**config.mk**
```make
export PLATFORM = ihp-sg13g2
export DESIGN_NAME = uart_tx_ctrl
export DESIGN_NICKNAME = d
export VERILOG_FILES = /design/src/rtl/uart_pkg.sv /design/src/rtl/uart_baud_gen.sv /design/src/rtl/uart_tx_ctrl.sv
export SDC_FILE = /design/constraint.sdc
export NUM_CORES = 1
export LEC_CHECK = 0
export ABC_AREA = 0
export BUFFER_PORTS_ARGS = -buffer_cell sg13g2_buf_2
export CAP_MARGIN = 10
export CORE_MARGIN = 25
export CORE_UTILIZATION = 45
export DETAILED_ROUTE_END_ITERATION = 10
export PLACE_DENSITY = 0.68
export SETUP_SLACK_MARGIN = 0.05
export SLEW_MARGIN = 20
export SYNTH_ARGS = -nofsm -noshare
export SYNTH_HDL_FRONTEND = slang
export SYNTH_SLANG_ARGS = --single-unit
```
**constraint.sdc**
```tcl
create_clock -name clk -period 1.5 [get_ports clk]
set_input_delay 0.15 -clock clk [delete_from_list [all_inputs] [get_ports clk]]
set_output_delay 0.15 -clock clk [all_outputs]
set_load 0.02 [all_outputs]
```
**src/rtl/uart_pkg.sv**
```systemverilog
// -----------------------------------------------------------------------------
// uart_pkg
// Shared definitions for the UART TX/RX framing logic: frame state encoding,
// data width, line-level constants, parity-mode constants and the parity
// helper function.
// -----------------------------------------------------------------------------
package uart_pkg;

  localparam int UART_DATA_W = 8;

  // Line levels
  localparam logic LINE_IDLE = 1'b1;
  localparam logic START_BIT = 1'b0;

  // Parity modes (value XORed into the data parity)
  localparam logic PAR_EVEN = 1'b0;
  localparam logic PAR_ODD  = 1'b1;

  typedef enum logic [2:0] {
    IDLE   = 3'd0,
    START  = 3'd1,
    DATA   = 3'd2,
    PARITY = 3'd3,
    STOP   = 3'd4
  } tx_state_e;

  // Parity bit to transmit for a byte: even mode gives the XOR of the data,
  // odd mode its complement.
  function automatic logic parity_bit(input logic [UART_DATA_W-1:0] data,
                                      input logic                   mode);
    return (^data) ^ mode;
  endfunction

endpackage

```
**src/rtl/uart_baud_gen.sv**
```systemverilog
// -----------------------------------------------------------------------------
// uart_baud_gen
// Bit-period counter shared by the UART TX and RX paths. Counts
// 0..CLKS_PER_BIT-1 and flags the last cycle of each bit period.
//
// Ports:
//   clk      system clock (rising edge)
//   rst      asynchronous active-high reset
//   clr      synchronous clear; forces the count to 0 on the next edge
//   bit_end  high while the count equals CLKS_PER_BIT-1 (bit boundary)
// -----------------------------------------------------------------------------
module uart_baud_gen #(
  parameter int CLKS_PER_BIT = 16
) (
  input  logic clk,
  input  logic rst,
  input  logic clr,
  output logic bit_end
);

  localparam int              CNT_W    = (CLKS_PER_BIT > 2) ? $clog2(CLKS_PER_BIT) : 1;
  localparam logic [CNT_W-1:0] CNT_LAST = CNT_W'(CLKS_PER_BIT - 1);

  logic [CNT_W-1:0] cnt_r;

  // Bit-period counter; restarts at 0 on clear or after the last cycle
  always_ff @(posedge clk or posedge rst) begin
    if (rst) begin
      cnt_r <= '0;
    end else if (clr) begin
      cnt_r <= '0;
    end else if (cnt_r == CNT_LAST) begin
      cnt_r <= '0;
    end else begin
      cnt_r <= cnt_r + CNT_W'(1'b1);
    end
  end

  assign bit_end = (cnt_r == CNT_LAST);

endmodule

```
**src/rtl/uart_tx_ctrl.sv**
```systemverilog
// -----------------------------------------------------------------------------
// uart_tx_ctrl
// UART transmit framing controller sitting in front of an 8-bit PISO shift
// register. Captures a byte on tx_start, loads it into the PISO, then shifts
// it out LSB first between a start bit, an optional parity bit and one or two
// stop bits.
//
// Ports:
//   clk        system clock (rising edge)
//   rst        asynchronous active-high reset
//   tx_start   send request, sampled only while idle
//   tx_data    byte to send
//   tx_busy    high while a frame is in progress
//   tx_done    one-cycle pulse in the idle cycle that ends a frame
//   tx_datain  registered byte presented to the PISO
//   load_data  one-cycle PISO load strobe
//   shift      one-cycle PISO shift-right strobe
//   databit    PISO LSB (current data bit)
//   txd        serial output, idles high
// -----------------------------------------------------------------------------
module uart_tx_ctrl
  import uart_pkg::*;
#(
  parameter int CLKS_PER_BIT = 16,
  parameter int PARITY_EN    = 1,
  parameter int PARITY_ODD   = 0,
  parameter int STOP_BITS    = 1
) (
  input  logic                   clk,
  input  logic                   rst,
  input  logic                   tx_start,
  input  logic [UART_DATA_W-1:0] tx_data,
  output logic                   tx_busy,
  output logic                   tx_done,
  output logic [UART_DATA_W-1:0] tx_datain,
  output logic                   load_data,
  output logic                   shift,
  input  logic                   databit,
  output logic                   txd
);

  localparam logic       PAR_ON    = (PARITY_EN != 0);
  localparam logic       PAR_MODE  = (PARITY_ODD != 0) ? PAR_ODD : PAR_EVEN;
  localparam logic       STOP_LAST = (STOP_BITS == 2) ? 1'b1 : 1'b0;
  localparam logic [2:0] LAST_BIT  = 3'(UART_DATA_W - 1);

  tx_state_e state_r;
  tx_state_e state_s;

  logic [2:0]             bit_cnt_r;
  logic [2:0]             bit_cnt_s;
  logic                   stop_cnt_r;
  logic                   stop_cnt_s;
  logic                   par_r;
  logic                   par_s;
  logic                   txd_s;
  logic                   tx_busy_s;
  logic                   tx_done_s;
  logic                   load_data_s;
  logic                   shift_s;
  logic [UART_DATA_W-1:0] tx_datain_s;
  logic                   bit_end_s;
  logic                   baud_clr_s;

  // The baud counter is held at 0 while idle and restarted on every state
  // change so each state begins a fresh bit period.
  assign baud_clr_s = (state_r == IDLE) || (state_s != state_r);

  uart_baud_gen #(
    .CLKS_PER_BIT(CLKS_PER_BIT)
  ) u_baud (
    .clk    (clk),
    .rst    (rst),
    .clr    (baud_clr_s),
    .bit_end(bit_end_s)
  );

  // Frame state register
  always_ff @(posedge clk or posedge rst) begin
    if (rst) begin
      state_r <= IDLE;
    end else begin
      state_r <= state_s;
    end
  end

  // Next-state decode
  always_comb begin
    state_s = state_r;
    case (state_r)
      IDLE: begin
        if (tx_start) state_s = START;
        else          state_s = IDLE;
      end
      START: begin
        if (bit_end_s) state_s = DATA;
        else           state_s = START;
      end
      DATA: begin
        if (bit_end_s && (bit_cnt_r == LAST_BIT)) begin
          if (PAR_ON) state_s = PARITY;
          else        state_s = STOP;
        end else begin
          state_s = DATA;
        end
      end
      PARITY: begin
        if (bit_end_s) state_s = STOP;
        else           state_s = PARITY;
      end
      STOP: begin
        if (bit_end_s && (stop_cnt_r == STOP_LAST)) state_s = IDLE;
        else                                        state_s = STOP;
      end
      default: state_s = IDLE;
    endcase
  end

  // Next values for the registered outputs and datapath counters. txd is
  // updated one edge ahead so it changes exactly on the bit boundary.
  always_comb begin
    txd_s       = txd;
    tx_busy_s   = tx_busy;
    tx_done_s   = 1'b0;
    load_data_s = 1'b0;
    shift_s     = 1'b0;
    tx_datain_s = tx_datain;
    par_s       = par_r;
    bit_cnt_s   = bit_cnt_r;
    stop_cnt_s  = stop_cnt_r;
    case (state_r)
      IDLE: begin
        if (tx_start) begin
          txd_s       = START_BIT;
          tx_busy_s   = 1'b1;
          load_data_s = 1'b1;
          tx_datain_s = tx_data;
          par_s       = parity_bit(tx_data, PAR_MODE);
          bit_cnt_s   = 3'd0;
          stop_cnt_s  = 1'b0;
        end else begin
          txd_s     = LINE_IDLE;
          tx_busy_s = 1'b0;
        end
      end
      START: begin
        tx_busy_s = 1'b1;
        if (bit_end_s) begin
          // PISO was loaded during the start bit, so databit is bit 0 here.
          txd_s     = databit;
          shift_s   = 1'b1;
          bit_cnt_s = 3'd0;
        end else begin
          txd_s = START_BIT;
        end
      end
      DATA: begin
        tx_busy_s = 1'b1;
        if (bit_end_s) begin
          if (bit_cnt_r == LAST_BIT) begin
            txd_s      = PAR_ON ? par_r : LINE_IDLE;
            bit_cnt_s  = 3'd0;
            stop_cnt_s = 1'b0;
          end else begin
            // Shift at the start of each bit so the next bit is ready well
            // before the following boundary.
            txd_s     = databit;
            shift_s   = 1'b1;
            bit_cnt_s = bit_cnt_r + 3'd1;
          end
        end else begin
          txd_s = txd;
        end
      end
      PARITY: begin
        tx_busy_s = 1'b1;
        if (bit_end_s) begin
          txd_s      = LINE_IDLE;
          stop_cnt_s = 1'b0;
        end else begin
          txd_s = par_r;
        end
      end
      STOP: begin
        txd_s = LINE_IDLE;
        if (bit_end_s) begin
          if (stop_cnt_r == STOP_LAST) begin
            tx_busy_s  = 1'b0;
            tx_done_s  = 1'b1;
            stop_cnt_s = 1'b0;
          end else begin
            tx_busy_s  = 1'b1;
            stop_cnt_s = stop_cnt_r + 1'b1;
          end
        end else begin
          tx_busy_s = 1'b1;
        end
      end
      default: begin
        txd_s     = LINE_IDLE;
        tx_busy_s = 1'b0;
      end
    endcase
  end

  // Output and datapath registers; reset drives the line high at once
  always_ff @(posedge clk or posedge rst) begin
    if (rst) begin
      txd        <= LINE_IDLE;
      tx_busy    <= 1'b0;
      tx_done    <= 1'b0;
      load_data  <= 1'b0;
      shift      <= 1'b0;
      tx_datain  <= '0;
      par_r      <= 1'b0;
      bit_cnt_r  <= 3'd0;
      stop_cnt_r <= 1'b0;
    end else begin
      txd        <= txd_s;
      tx_busy    <= tx_busy_s;
      tx_done    <= tx_done_s;
      load_data  <= load_data_s;
      shift      <= shift_s;
      tx_datain  <= tx_datain_s;
      par_r      <= par_s;
      bit_cnt_r  <= bit_cnt_s;
      stop_cnt_r <= stop_cnt_s;
    end
  end

endmodule

```
==> metrics.txt, run 1 <==
Final ANT Viol Nets=0; Critical Path RT=1.59 ns; Synth Instances=approximately 120; DRT Pass-1 Iters=4; Reg power frac=62.5%; root buffer cell=buf_2; startpoint types=flop; grt ovf=0; DRT iter0 DRCs=between 80 and 90; most common cell after layout, fill and taps aside=buf_2; vias per cell=a little over 6; num rows=17; n_taps=0; setup repair bufs after CTS=0; CTS tree=done; critical path class=reg2reg; max-fanout violation count=0; critical path peak fanout=6; Worst path slowest cell=dfrbpq_1; power share of the combinational group=between 20 and 30%; worst skew pair latency=0.20 ns; Final nets=around 160; Seq/Total Area, Yosys=a little over half; final hold slack=0.148 ns; hold crit path type=in2reg; P_int=between 0.001 and 0.0015 W; Post-Syn Area=roughly 0.0022 mm²; most frequent cells in the layout=buf_2, dfrbpq_1, xnor2_1; R2R depth=5; ys flop type=dfrbpq_1; Wirelength per Cell=25.3 µm; CTS buffer count=5; Antenna Cells=0; Net Sw Power=~0.0005 W; WL Metal4=~130 µm; hold path depth=2; Peak Freq=about 0.81 GHz; Ports=25; gr usage total=under 10%; Die X-Extent=~120 µm; critical path depth=5; library cells used by synthesis=23; share of layout cells above drive strength 1=a little over a fifth; initial core utilization=48.9%; Max VDD drop=0.00476 V; RSZ-0062 raised after global routing=no; Worst-Margin Slew=0.296 ns; Max Slew Vio Count=0; wl on Metal2=1.99 mm; Final Skew=approximately 0.0030 ns; overall die area=0.0142 mm²; sw frac=25.5%; gp weighted congestion=0.503; Max Cap Violations=0; first-pass GRT wire length=a little over 6 mm; vias post-DR=about 920; DP Wirelength=between 2 and 3 mm; antenna violations before repair=0; post-cts repair resize count=0; port bufs=24; Post-Syn Area per Cell=18.8 µm²; register bit total from synthesis=24; yosys warns=1; Final Critical Period=about 1.2 ns; area added between synthesis and finish=11.9%; Core Area=0.00441 mm²; WL Metal3=between 1.5 and 2 mm; Syn Nets=127; Setup Viol. Count Final=0; DRC viols=0; Fin. Hold Viols=0; final WL=roughly 3.7 mm; clock-pin slew on the worst setup and hold paths=0.06 ns; CTS Buffer Depth=2; hold buffer count at CTS=0; pin count of the biggest net entering global routing=9; period utilization=between 80% and 90%; Worst setup EP type=flop; H-tree depth=2; worst-path cell chain=buf_1 > nor2b_1 > nand3_1 > nor3_1 > a21o_1; vias in the first global route=between 900 and 1k; PD cells=about 820 mW/mm²; outcome=finished, final reports clean; clk sinks=24; setup TNS=0 ns; slowest stage delay, CP=roughly 0.26 ns; CP arrival=about 1.3 ns; CP Buf/Inv Count=1; Clk pwr share=about a tenth; CP top delay family=simple AND/OR/NAND/NOR gates; leak pwr=137 nW; Slew HR=88.2%; Die Ht=119 µm
synth_stat cells (3+ instances only):
library cell   n  area [µm²]
a21oi_1        3        27.2
dfrbpq_1      24        1180
inv_1          8        43.5
mux2_1         9         163
nand2_1        8        58.1
nand2b_1       3        27.2
nand3_1        9        81.6
nand4_1        5        54.4
nor2_1         7        50.8
nor3_1         3        27.2
o21ai_1        6        54.4
xnor2_1       12         174
power groups by stage:
stage / clock (W) / sequential, W / combinational, W
6_report: 0.000187 / 0.00124 / 0.000557
5_1_grt: 0.000222 / 0.00126 / 0.000619
4_1_cts: 0.000194 / 0.00124 / 0.000565
3_5_place_dp: 0 / 0.00126 / 0.000558
3_3_place_gp: 0 / 0.00125 / 0.000550
2_1_floorplan: 0 / 0.00130 / 0.000338
per-stage QoR:
step           power (W)  utilization, %  instance area [µm²]  cells  setup slack, ns
5_1_grt          0.00210            54.8                 2410    148            0.142
4_1_cts          0.00200            54.8                 2410    148            0.304
2_1_floorplan    0.00163               -                 2160    115            0.476
3_3_place_gp     0.00180            53.7                 2370    143            0.381
3_5_place_dp     0.00182            53.7                 2370    143            0.329
6_report         0.00198            54.8                 2410    148            0.264
flip-flops by register name (all words and copies together) (netlist names):
name	flops
tx_datain	8
u_baud.cnt_r	4
bit_cnt_r	3
state_r	3
load_data	1
par_r	1
shift	1
tx_busy	1
tx_done	1
txd	1
final cells by class:
| type | instances | area (µm²) |
|---|---|---|
| clock buffers | 5 | 45.4 |
| fillers | 248 | 2000 |
| inverters | 8 | 43.5 |
| multi-input cells | 78 | 867 |
| flip-flops and latches | 24 | 1180 |
| repair buffers | 33 | 283 |
metal layers:
layer | GRT usage (%) | vias up | part of all wire (%)
Metal4 | 0.231 | 0 | 3.4
Metal1 | - | 475 | -
Metal2 | 9.66 | 409 | 53
Metal3 | 6.38 | 32 | 44
Metal5 | 0 | - | 0
final timing paths:
kind	slack [ns]	end	from
worst min-delay path	0.15	tx_datain[0]$_DFFE_PP0P_	tx_data[0]
worst max register to register	0.26	bit_cnt_r[2]$_DFFE_PP0P_	state_r[1]$_DFF_PP0_
max in group asynchronous	0.92	u_baud.cnt_r[1]$_DFF_PP0_	rst
min in group asynchronous	0.30	tx_datain[5]$_DFFE_PP0P_	rst
worst max-delay path	0.26	bit_cnt_r[2]$_DFFE_PP0P_	state_r[1]$_DFF_PP0_
worst min register to register	0.30	par_r$_DFFE_PP0P_	par_r$_DFFE_PP0P_
logic make-up after synthesis:
family	share of synthesized area, %
simple gates	18.9
mux	7.57
buf+inv	5.30
flops	54.5
compound gates	5.63
xor+xnor	8.07
Note: power is estimated with default switching activity, not from simulation.
==> run 2: changes to the inputs <==
PLACE_DENSITY = 0.71   (was 0.68)
clock period = 1.1 ns   (was 1.5 ns; I/O delays follow)
==> run 2 against run 1 <==
  * Utilization grew 3.4 points
  * Combinational power grew 56%
  * Final cell count grew 11%
  * Maximum frequency grew 18%
  * Highest routed layer unchanged
  * Wire length grew 6.0%
  * Non-clock buffer count grew 17
  * Clock-buffer cell count is the same
  * Largest power group unchanged
  * Critical path depth grew 1
  * Cell area grew 6.2%
  * Sequential cell count is the same
==> metrics.txt, run 2 (synthesis results as in run 1) <==
clock-pin slew on the worst setup and hold paths=0.07 ns (about the same); antenna violations before repair=0 (unchanged); CTS Buffer Depth=2 (unchanged); fill cell count=240 (-3.2%); Reg power frac=59.4% (-3.1 points); Max Slew Vio Count=0 (unchanged); gr usage total=4.18% (+0.22 points); DRT iter0 DRCs=82 (+1.2%); initial core utilization=48.9% (unchanged); Net Sw Power=0.000734 W (+45%); hold buffer count at CTS=0 (unchanged); gp weighted congestion=0.518 (+3.1%); grt ovf=0 (unchanged); period utilization=95.0% (+13 points); area added between synthesis and finish=18.9%; Core Area=0.00441 mm² (unchanged); DRT Pass-1 Iters=4 (unchanged); Clk pwr share=9.6% (+0.2 points); Peak Freq=0.957 GHz (+18%); vias post-DR=980 (+7.0%); root buffer cell=buf_2; RSZ-0062 raised after global routing=yes; Worst-Margin Slew=0.227 ns (-0.0689 ns); Max VDD drop=0.00810 V (+70%); vias in the first global route=1006 (+2.3%); max-fanout violation count=0 (unchanged); sw frac=26.1% (+0.63 points); startpoint types=flop; CTS tree=done; Final Skew=0.0148 ns (+0.0118 ns); final cell count without fillers=165 (+11%); PD cells=1100 mW/mm² (+34%); Slew HR=91.0% (+2.7 points); Final Critical Period=1.04 ns (-0.191 ns); H-tree depth=2 (unchanged); Fin. Hold Viols=0 (unchanged); Final ANT Viol Nets=0 (unchanged); Wirelength per Cell=24.1 µm (-4.9%); port bufs=24 (unchanged); num rows=17 (unchanged); n_taps=0 (unchanged); Max Cap Violations=0 (unchanged); hold crit path type=in2reg; final hold slack=0.104 ns (-0.0440 ns); fin util=58.2% (+3.4 points); P_int=0.00208 W (+41%); CTS buffer count=5 (unchanged); Setup Viol. Count Final=0 (unchanged); DRC viols=0 (unchanged); Tot Pwr=0.00281 W (+42%); Worst setup EP type=flop; first-pass GRT wire length=6.32 mm (+4.0%); leak pwr=129 nW (-5.6%); Regs by FF count=tx_datain x8, u_baud.cnt_r x4; most common cell after layout, fill and taps aside=buf_2; setup TNS=0 ns (unchanged); clk sinks=24 (unchanged); vias per cell=5.94 (-4.0%); DP Wirelength=3.08 mm (+3.4%); power share of the combinational group=30.9% (+2.8 points); Largest Register=tx_datain; final WL=3.98 mm (+6.0%); share of layout cells above drive strength 1=24.8% (+3.9 points); pin count of the biggest net entering global routing=9 (unchanged); critical path peak fanout=4 (-2); Die X-Extent=119 µm (unchanged); placed cell count=150 (+4.9%); most frequent cells in the layout=buf_2, buf_1, dfrbpq_1; CP arrival=1.14 ns (-0.18 ns); Final nets=179 (+10%); outcome=finished, final reports clean; Die Ht=119 µm (unchanged); Ports=25 (unchanged); worst skew pair latency=0.22 ns (+0.02 ns); max reg flops=8 (unchanged); overall die area=0.0142 mm² (unchanged); Critical Path RT=1.20 ns (-0.39 ns); Antenna Cells=0 (unchanged); critical path class=reg2reg
[run 2: cell types whose count changed in the layout (fill, tap and decap cells not counted), moves of 3 or more]
| cell | before | now |
|---|---|---|
| buf_2 | 29 | 32 |
| dfrbpq_1 | 24 | 21 |
| buf_1 | 9 | 23 |
| dfrbpq_2 | 0 | 3 |
[run 2: path summary, 6_finish.rpt]
path,startpoint,to,slack [ns],cells past startpoint
worst min register to register,par_r$_DFFE_PP0P_,par_r$_DFFE_PP0P_,0.30,2
worst max register to register,u_baud.cnt_r[0]$_DFF_PP0_,bit_cnt_r[2]$_DFFE_PP0P_,0.06,6
min in group asynchronous,rst,tx_datain[7]$_DFFE_PP0P_,0.14,2
max in group asynchronous,rst,u_baud.cnt_r[0]$_DFF_PP0_,0.67,3
worst max-delay path,u_baud.cnt_r[0]$_DFF_PP0_,bit_cnt_r[2]$_DFFE_PP0P_,0.06,6
worst min-delay path,tx_data[7],tx_datain[7]$_DFFE_PP0P_,0.10,2
[run 2: area by class of cell]
| cell class | instances | area (µm²) | area share [%] |
|---|---|---|---|
| sequential | 24 | 1180 | 46.0 |
| multi-input combinational | 78 | 884 | 34.4 |
| timing repair buffer | 50 | 412 | 16.1 |
| clock buffer | 5 | 45.4 | 1.77 |
| inverter | 8 | 43.5 | 1.70 |
[run 2: what timing repair did]
action	4_1_cts	5_1_grt
endpoints found under the setup margin	3	13
pin swaps	3	6
resized for setup	2	7
setup buffers	3	9
[run 2: power groups by stage]
stage / clock (W) / combinational (W) / sequential, W
6_report: 0.000271 / 0.000870 / 0.00167
5_1_grt: 0.000320 / 0.000959 / 0.00170
4_1_cts: 0.000275 / 0.000820 / 0.00167
3_5_place_dp: 0 / 0.000822 / 0.00168
3_3_place_gp: 0 / 0.000802 / 0.00168
2_1_floorplan: 0 / 0.000460 / 0.00177
[run 2: critical path: stages, from the launching register on]
cell and delay [ns]:
dfrbpq_2 0.20, and4_2 0.22, nand2_2 0.07, a221oi_1 0.14
buf_2 0.13, nand2b_1 0.07, a21o_1 0.11
[run 2: routing by layer]
layer | GRT usage (%) | routed length (µm) | vias up
Metal5 | 0 | 0 | -
Metal4 | 0.231 | 140 | 0
Metal3 | 7.09 | 1900 | 29
Metal2 | 9.72 | 1930 | 440
Metal1 | - | - | 511
[run 2: per-stage QoR]
stage	instance area, µm²	setup WS, ns
CTS	2490	0.0412
global placement	2420	0.0784
floorplan	2160	0.0757
global route	2570	-0.0156
finish	2570	0.0554
detailed placement	2420	-0.00429
==> run 3: changes to the inputs <==
ABC_AREA = unset   (was 0)
BUFFER_PORTS_ARGS = -buffer_cell sg13g2_buf_4   (was -buffer_cell sg13g2_buf_2)
==> run 3 against run 2 <==
  * Utilization grew 2.1 points
  * Critical path depth shrank 1
  * Maximum frequency shrank 1.7%
  * Die area is the same
  * Clock-buffer cell count is the same
  * Sequential power is essentially flat
==> metrics.txt, run 3 (synthesis results as in run 1) <==
num rows=17 (unchanged); fin util=60.3% (+2.1 points); area added between synthesis and finish=23.3%; DRT iter0 DRCs=63 (-23%); vias in the first global route=986 (-2.0%); DRC viols=0 (unchanged); H-tree depth=2 (unchanged); max-fanout violation count=0 (unchanged); DP Wirelength=3.10 mm (+0.74%); clk sinks=24 (unchanged); Critical Path RT=1.17 ns (-0.03 ns); Net Sw Power=0.000727 W (-1.1%); initial core utilization=48.9% (unchanged); final WL=3.91 mm (-1.8%); DRT Pass-1 Iters=4 (unchanged); most common cell after layout, fill and taps aside=buf_4; worst skew pair latency=0.20 ns (-0.02 ns); Slew HR=92.3% (+1.3 points); Setup Viol. Count Final=0 (unchanged); PD cells=1080 mW/mm² (-1.9%); grt ovf=0 (unchanged); power share of the combinational group=32.5% (+1.6 points); Peak Freq=0.941 GHz (-1.7%); hold buffer count at CTS=0 (unchanged); Die Ht=119 µm (unchanged); P_int=0.00214 W (+2.7%); Final ANT Viol Nets=0 (unchanged); hold crit path type=in2reg; Wirelength per Cell=24.4 µm (+1.3%); Ports=25 (unchanged); gp weighted congestion=0.506 (-2.3%); Clk pwr share=9.1% (-0.5 points); pin count of the biggest net entering global routing=9 (unchanged); CTS tree=done; Antenna Cells=0 (unchanged); port bufs=24 (unchanged); max reg flops=8 (unchanged); Die X-Extent=119 µm (unchanged); first-pass GRT wire length=6.15 mm (-2.7%); Max VDD drop=0.00865 V (+6.8%); Final Critical Period=1.06 ns (+0.0183 ns); Fin. Hold Viols=0 (unchanged); area of the multi-input gates=887 µm² (+0.41%); period utilization=96.6% (+1.7 points); startpoint types=flop; antenna violations before repair=0 (unchanged); Final nets=174 (-2.8%); Largest Register=tx_datain; critical path class=reg2reg; critical path peak fanout=4 (unchanged); vias post-DR=940 (-4.1%); most frequent cells in the layout=buf_4, dfrbpq_1, buf_1; Worst setup EP type=flop; Regs by FF count=tx_datain x8, u_baud.cnt_r x4; CTS buffer count=5 (unchanged); crit path from=u_baud.cnt_r[0]$_DFF_PP0_; Reg power frac=58.3% (-1.1 points); clock-pin slew on the worst setup and hold paths=0.06 ns (about the same); sw frac=25.4% (-0.72 points); Core Area=0.00441 mm² (unchanged); setup TNS=0 ns (unchanged); overall die area=0.0142 mm² (unchanged); Final Skew=0.00825 ns (-0.00653 ns); Max Cap Violations=0 (unchanged); root buffer cell=buf_2; n_taps=0 (unchanged); reg2reg start=u_baud.cnt_r[0]$_DFF_PP0_; vias per cell=5.88 (-1.1%); Max Slew Vio Count=0 (unchanged); CP arrival=1.13 ns (about the same); CTS Buffer Depth=2 (unchanged); fill cell count=237 (-1.3%); gr usage total=3.95% (-0.24 points); Worst-Margin Slew=0.194 ns (-0.0327 ns); outcome=finished, final reports clean; hold path startpoint=tx_data[5]; leak pwr=125 nW (-3.4%); RSZ-0062 raised after global routing=yes; share of layout cells above drive strength 1=24.4% (-0.47 points); flip-flop and latch area=0.00118 mm² (-0.31%)
==> run 3: cell types whose count changed in the layout (fill, tap and decap cells not counted) <==
cell | before | now
buf_2 | 32 | 8
nand2_2 | 3 | 2
dfrbpq_2 | 3 | 1
nor3_2 | 1 | 2
dfrbpq_1 | 21 | 23
buf_1 | 23 | 18
nor3_1 | 2 | 1
nand2_1 | 7 | 8
buf_4 | 0 | 24
==> run 3: metal layers <==
metal	wire length, µm	global-route usage, %	vias up
Metal3	1850	6.55	16
Metal5	0	0	-
Metal4	135	0.265	0
Metal2	1920	9.29	421
Metal1	-	-	503
==> run 3: timing repair <==
item	4_1_cts	5_1_grt
hold endpoints to repair	0	0
endpoints found under the setup margin	3	9
setup buffers	1	3
pin swaps	1	4
gates resized for setup	1	4
==> run 3: cell type report <==
cell class | instances | area share (%)
inverters | 8 | 1.64
multi-input cells | 78 | 33.4
flip-flops and latches | 24 | 44.3
clock buffers | 5 | 1.71
repair buffers | 45 | 19.0
==> run 3: worst paths after layout <==
| check | endpoint | cells past startpoint | slack, ns |
|---|---|---|---|
| setup / recovery | bit_cnt_r[0]$_DFFE_PP0P_ | 5 | 0.04 |
| hold / removal | tx_datain[5]$_DFFE_PP0P_ | 2 | 0.11 |
| setup reg to reg | bit_cnt_r[0]$_DFFE_PP0P_ | 5 | 0.04 |
| hold reg to reg | par_r$_DFFE_PP0P_ | 2 | 0.29 |
| max in group asynchronous | bit_cnt_r[0]$_DFFE_PP0P_ | 3 | 0.62 |
| min in group asynchronous | state_r[0]$_DFF_PP0_ | 2 | 0.21 |
==> run 3: stage by stage <==
| stage | std cells | instance area, µm² | setup WS, ns | hold slack (ns) | total power (W) |
|---|---|---|---|---|---|
| after CTS | 157 | 2620 | 0.0544 | 0.100 | 0.00287 |
| after floorplan | 115 | 2160 | 0.0757 | 0.241 | 0.00223 |
| after global routing | 160 | 2660 | -0.0425 | 0.0822 | 0.00301 |
| final | 160 | 2660 | 0.0371 | 0.108 | 0.00286 |
| after global placement | 151 | 2560 | 0.0784 | 0.274 | 0.00257 |
| after detailed placement | 151 | 2560 | 0.0158 | 0.282 | 0.00260 |
==> run 3: critical path, cell delays in order, from the launching register on <==
cell      delay [ns]
dfrbpq_1        0.20
and4_2          0.22
buf_1           0.13
nand3_1         0.19
buf_1           0.12
o21ai_1         0.08
==> run 3: power by group through the flow <==
stage | sequential, W | clock, W | combinational, W
final | 0.00167 | 0.000261 | 0.000931
after global routing | 0.00169 | 0.000307 | 0.00101
after CTS | 0.00167 | 0.000272 | 0.000927
after detailed placement | 0.00169 | 0 | 0.000913
after global placement | 0.00168 | 0 | 0.000889
after floorplan | 0.00177 | 0 | 0.000460
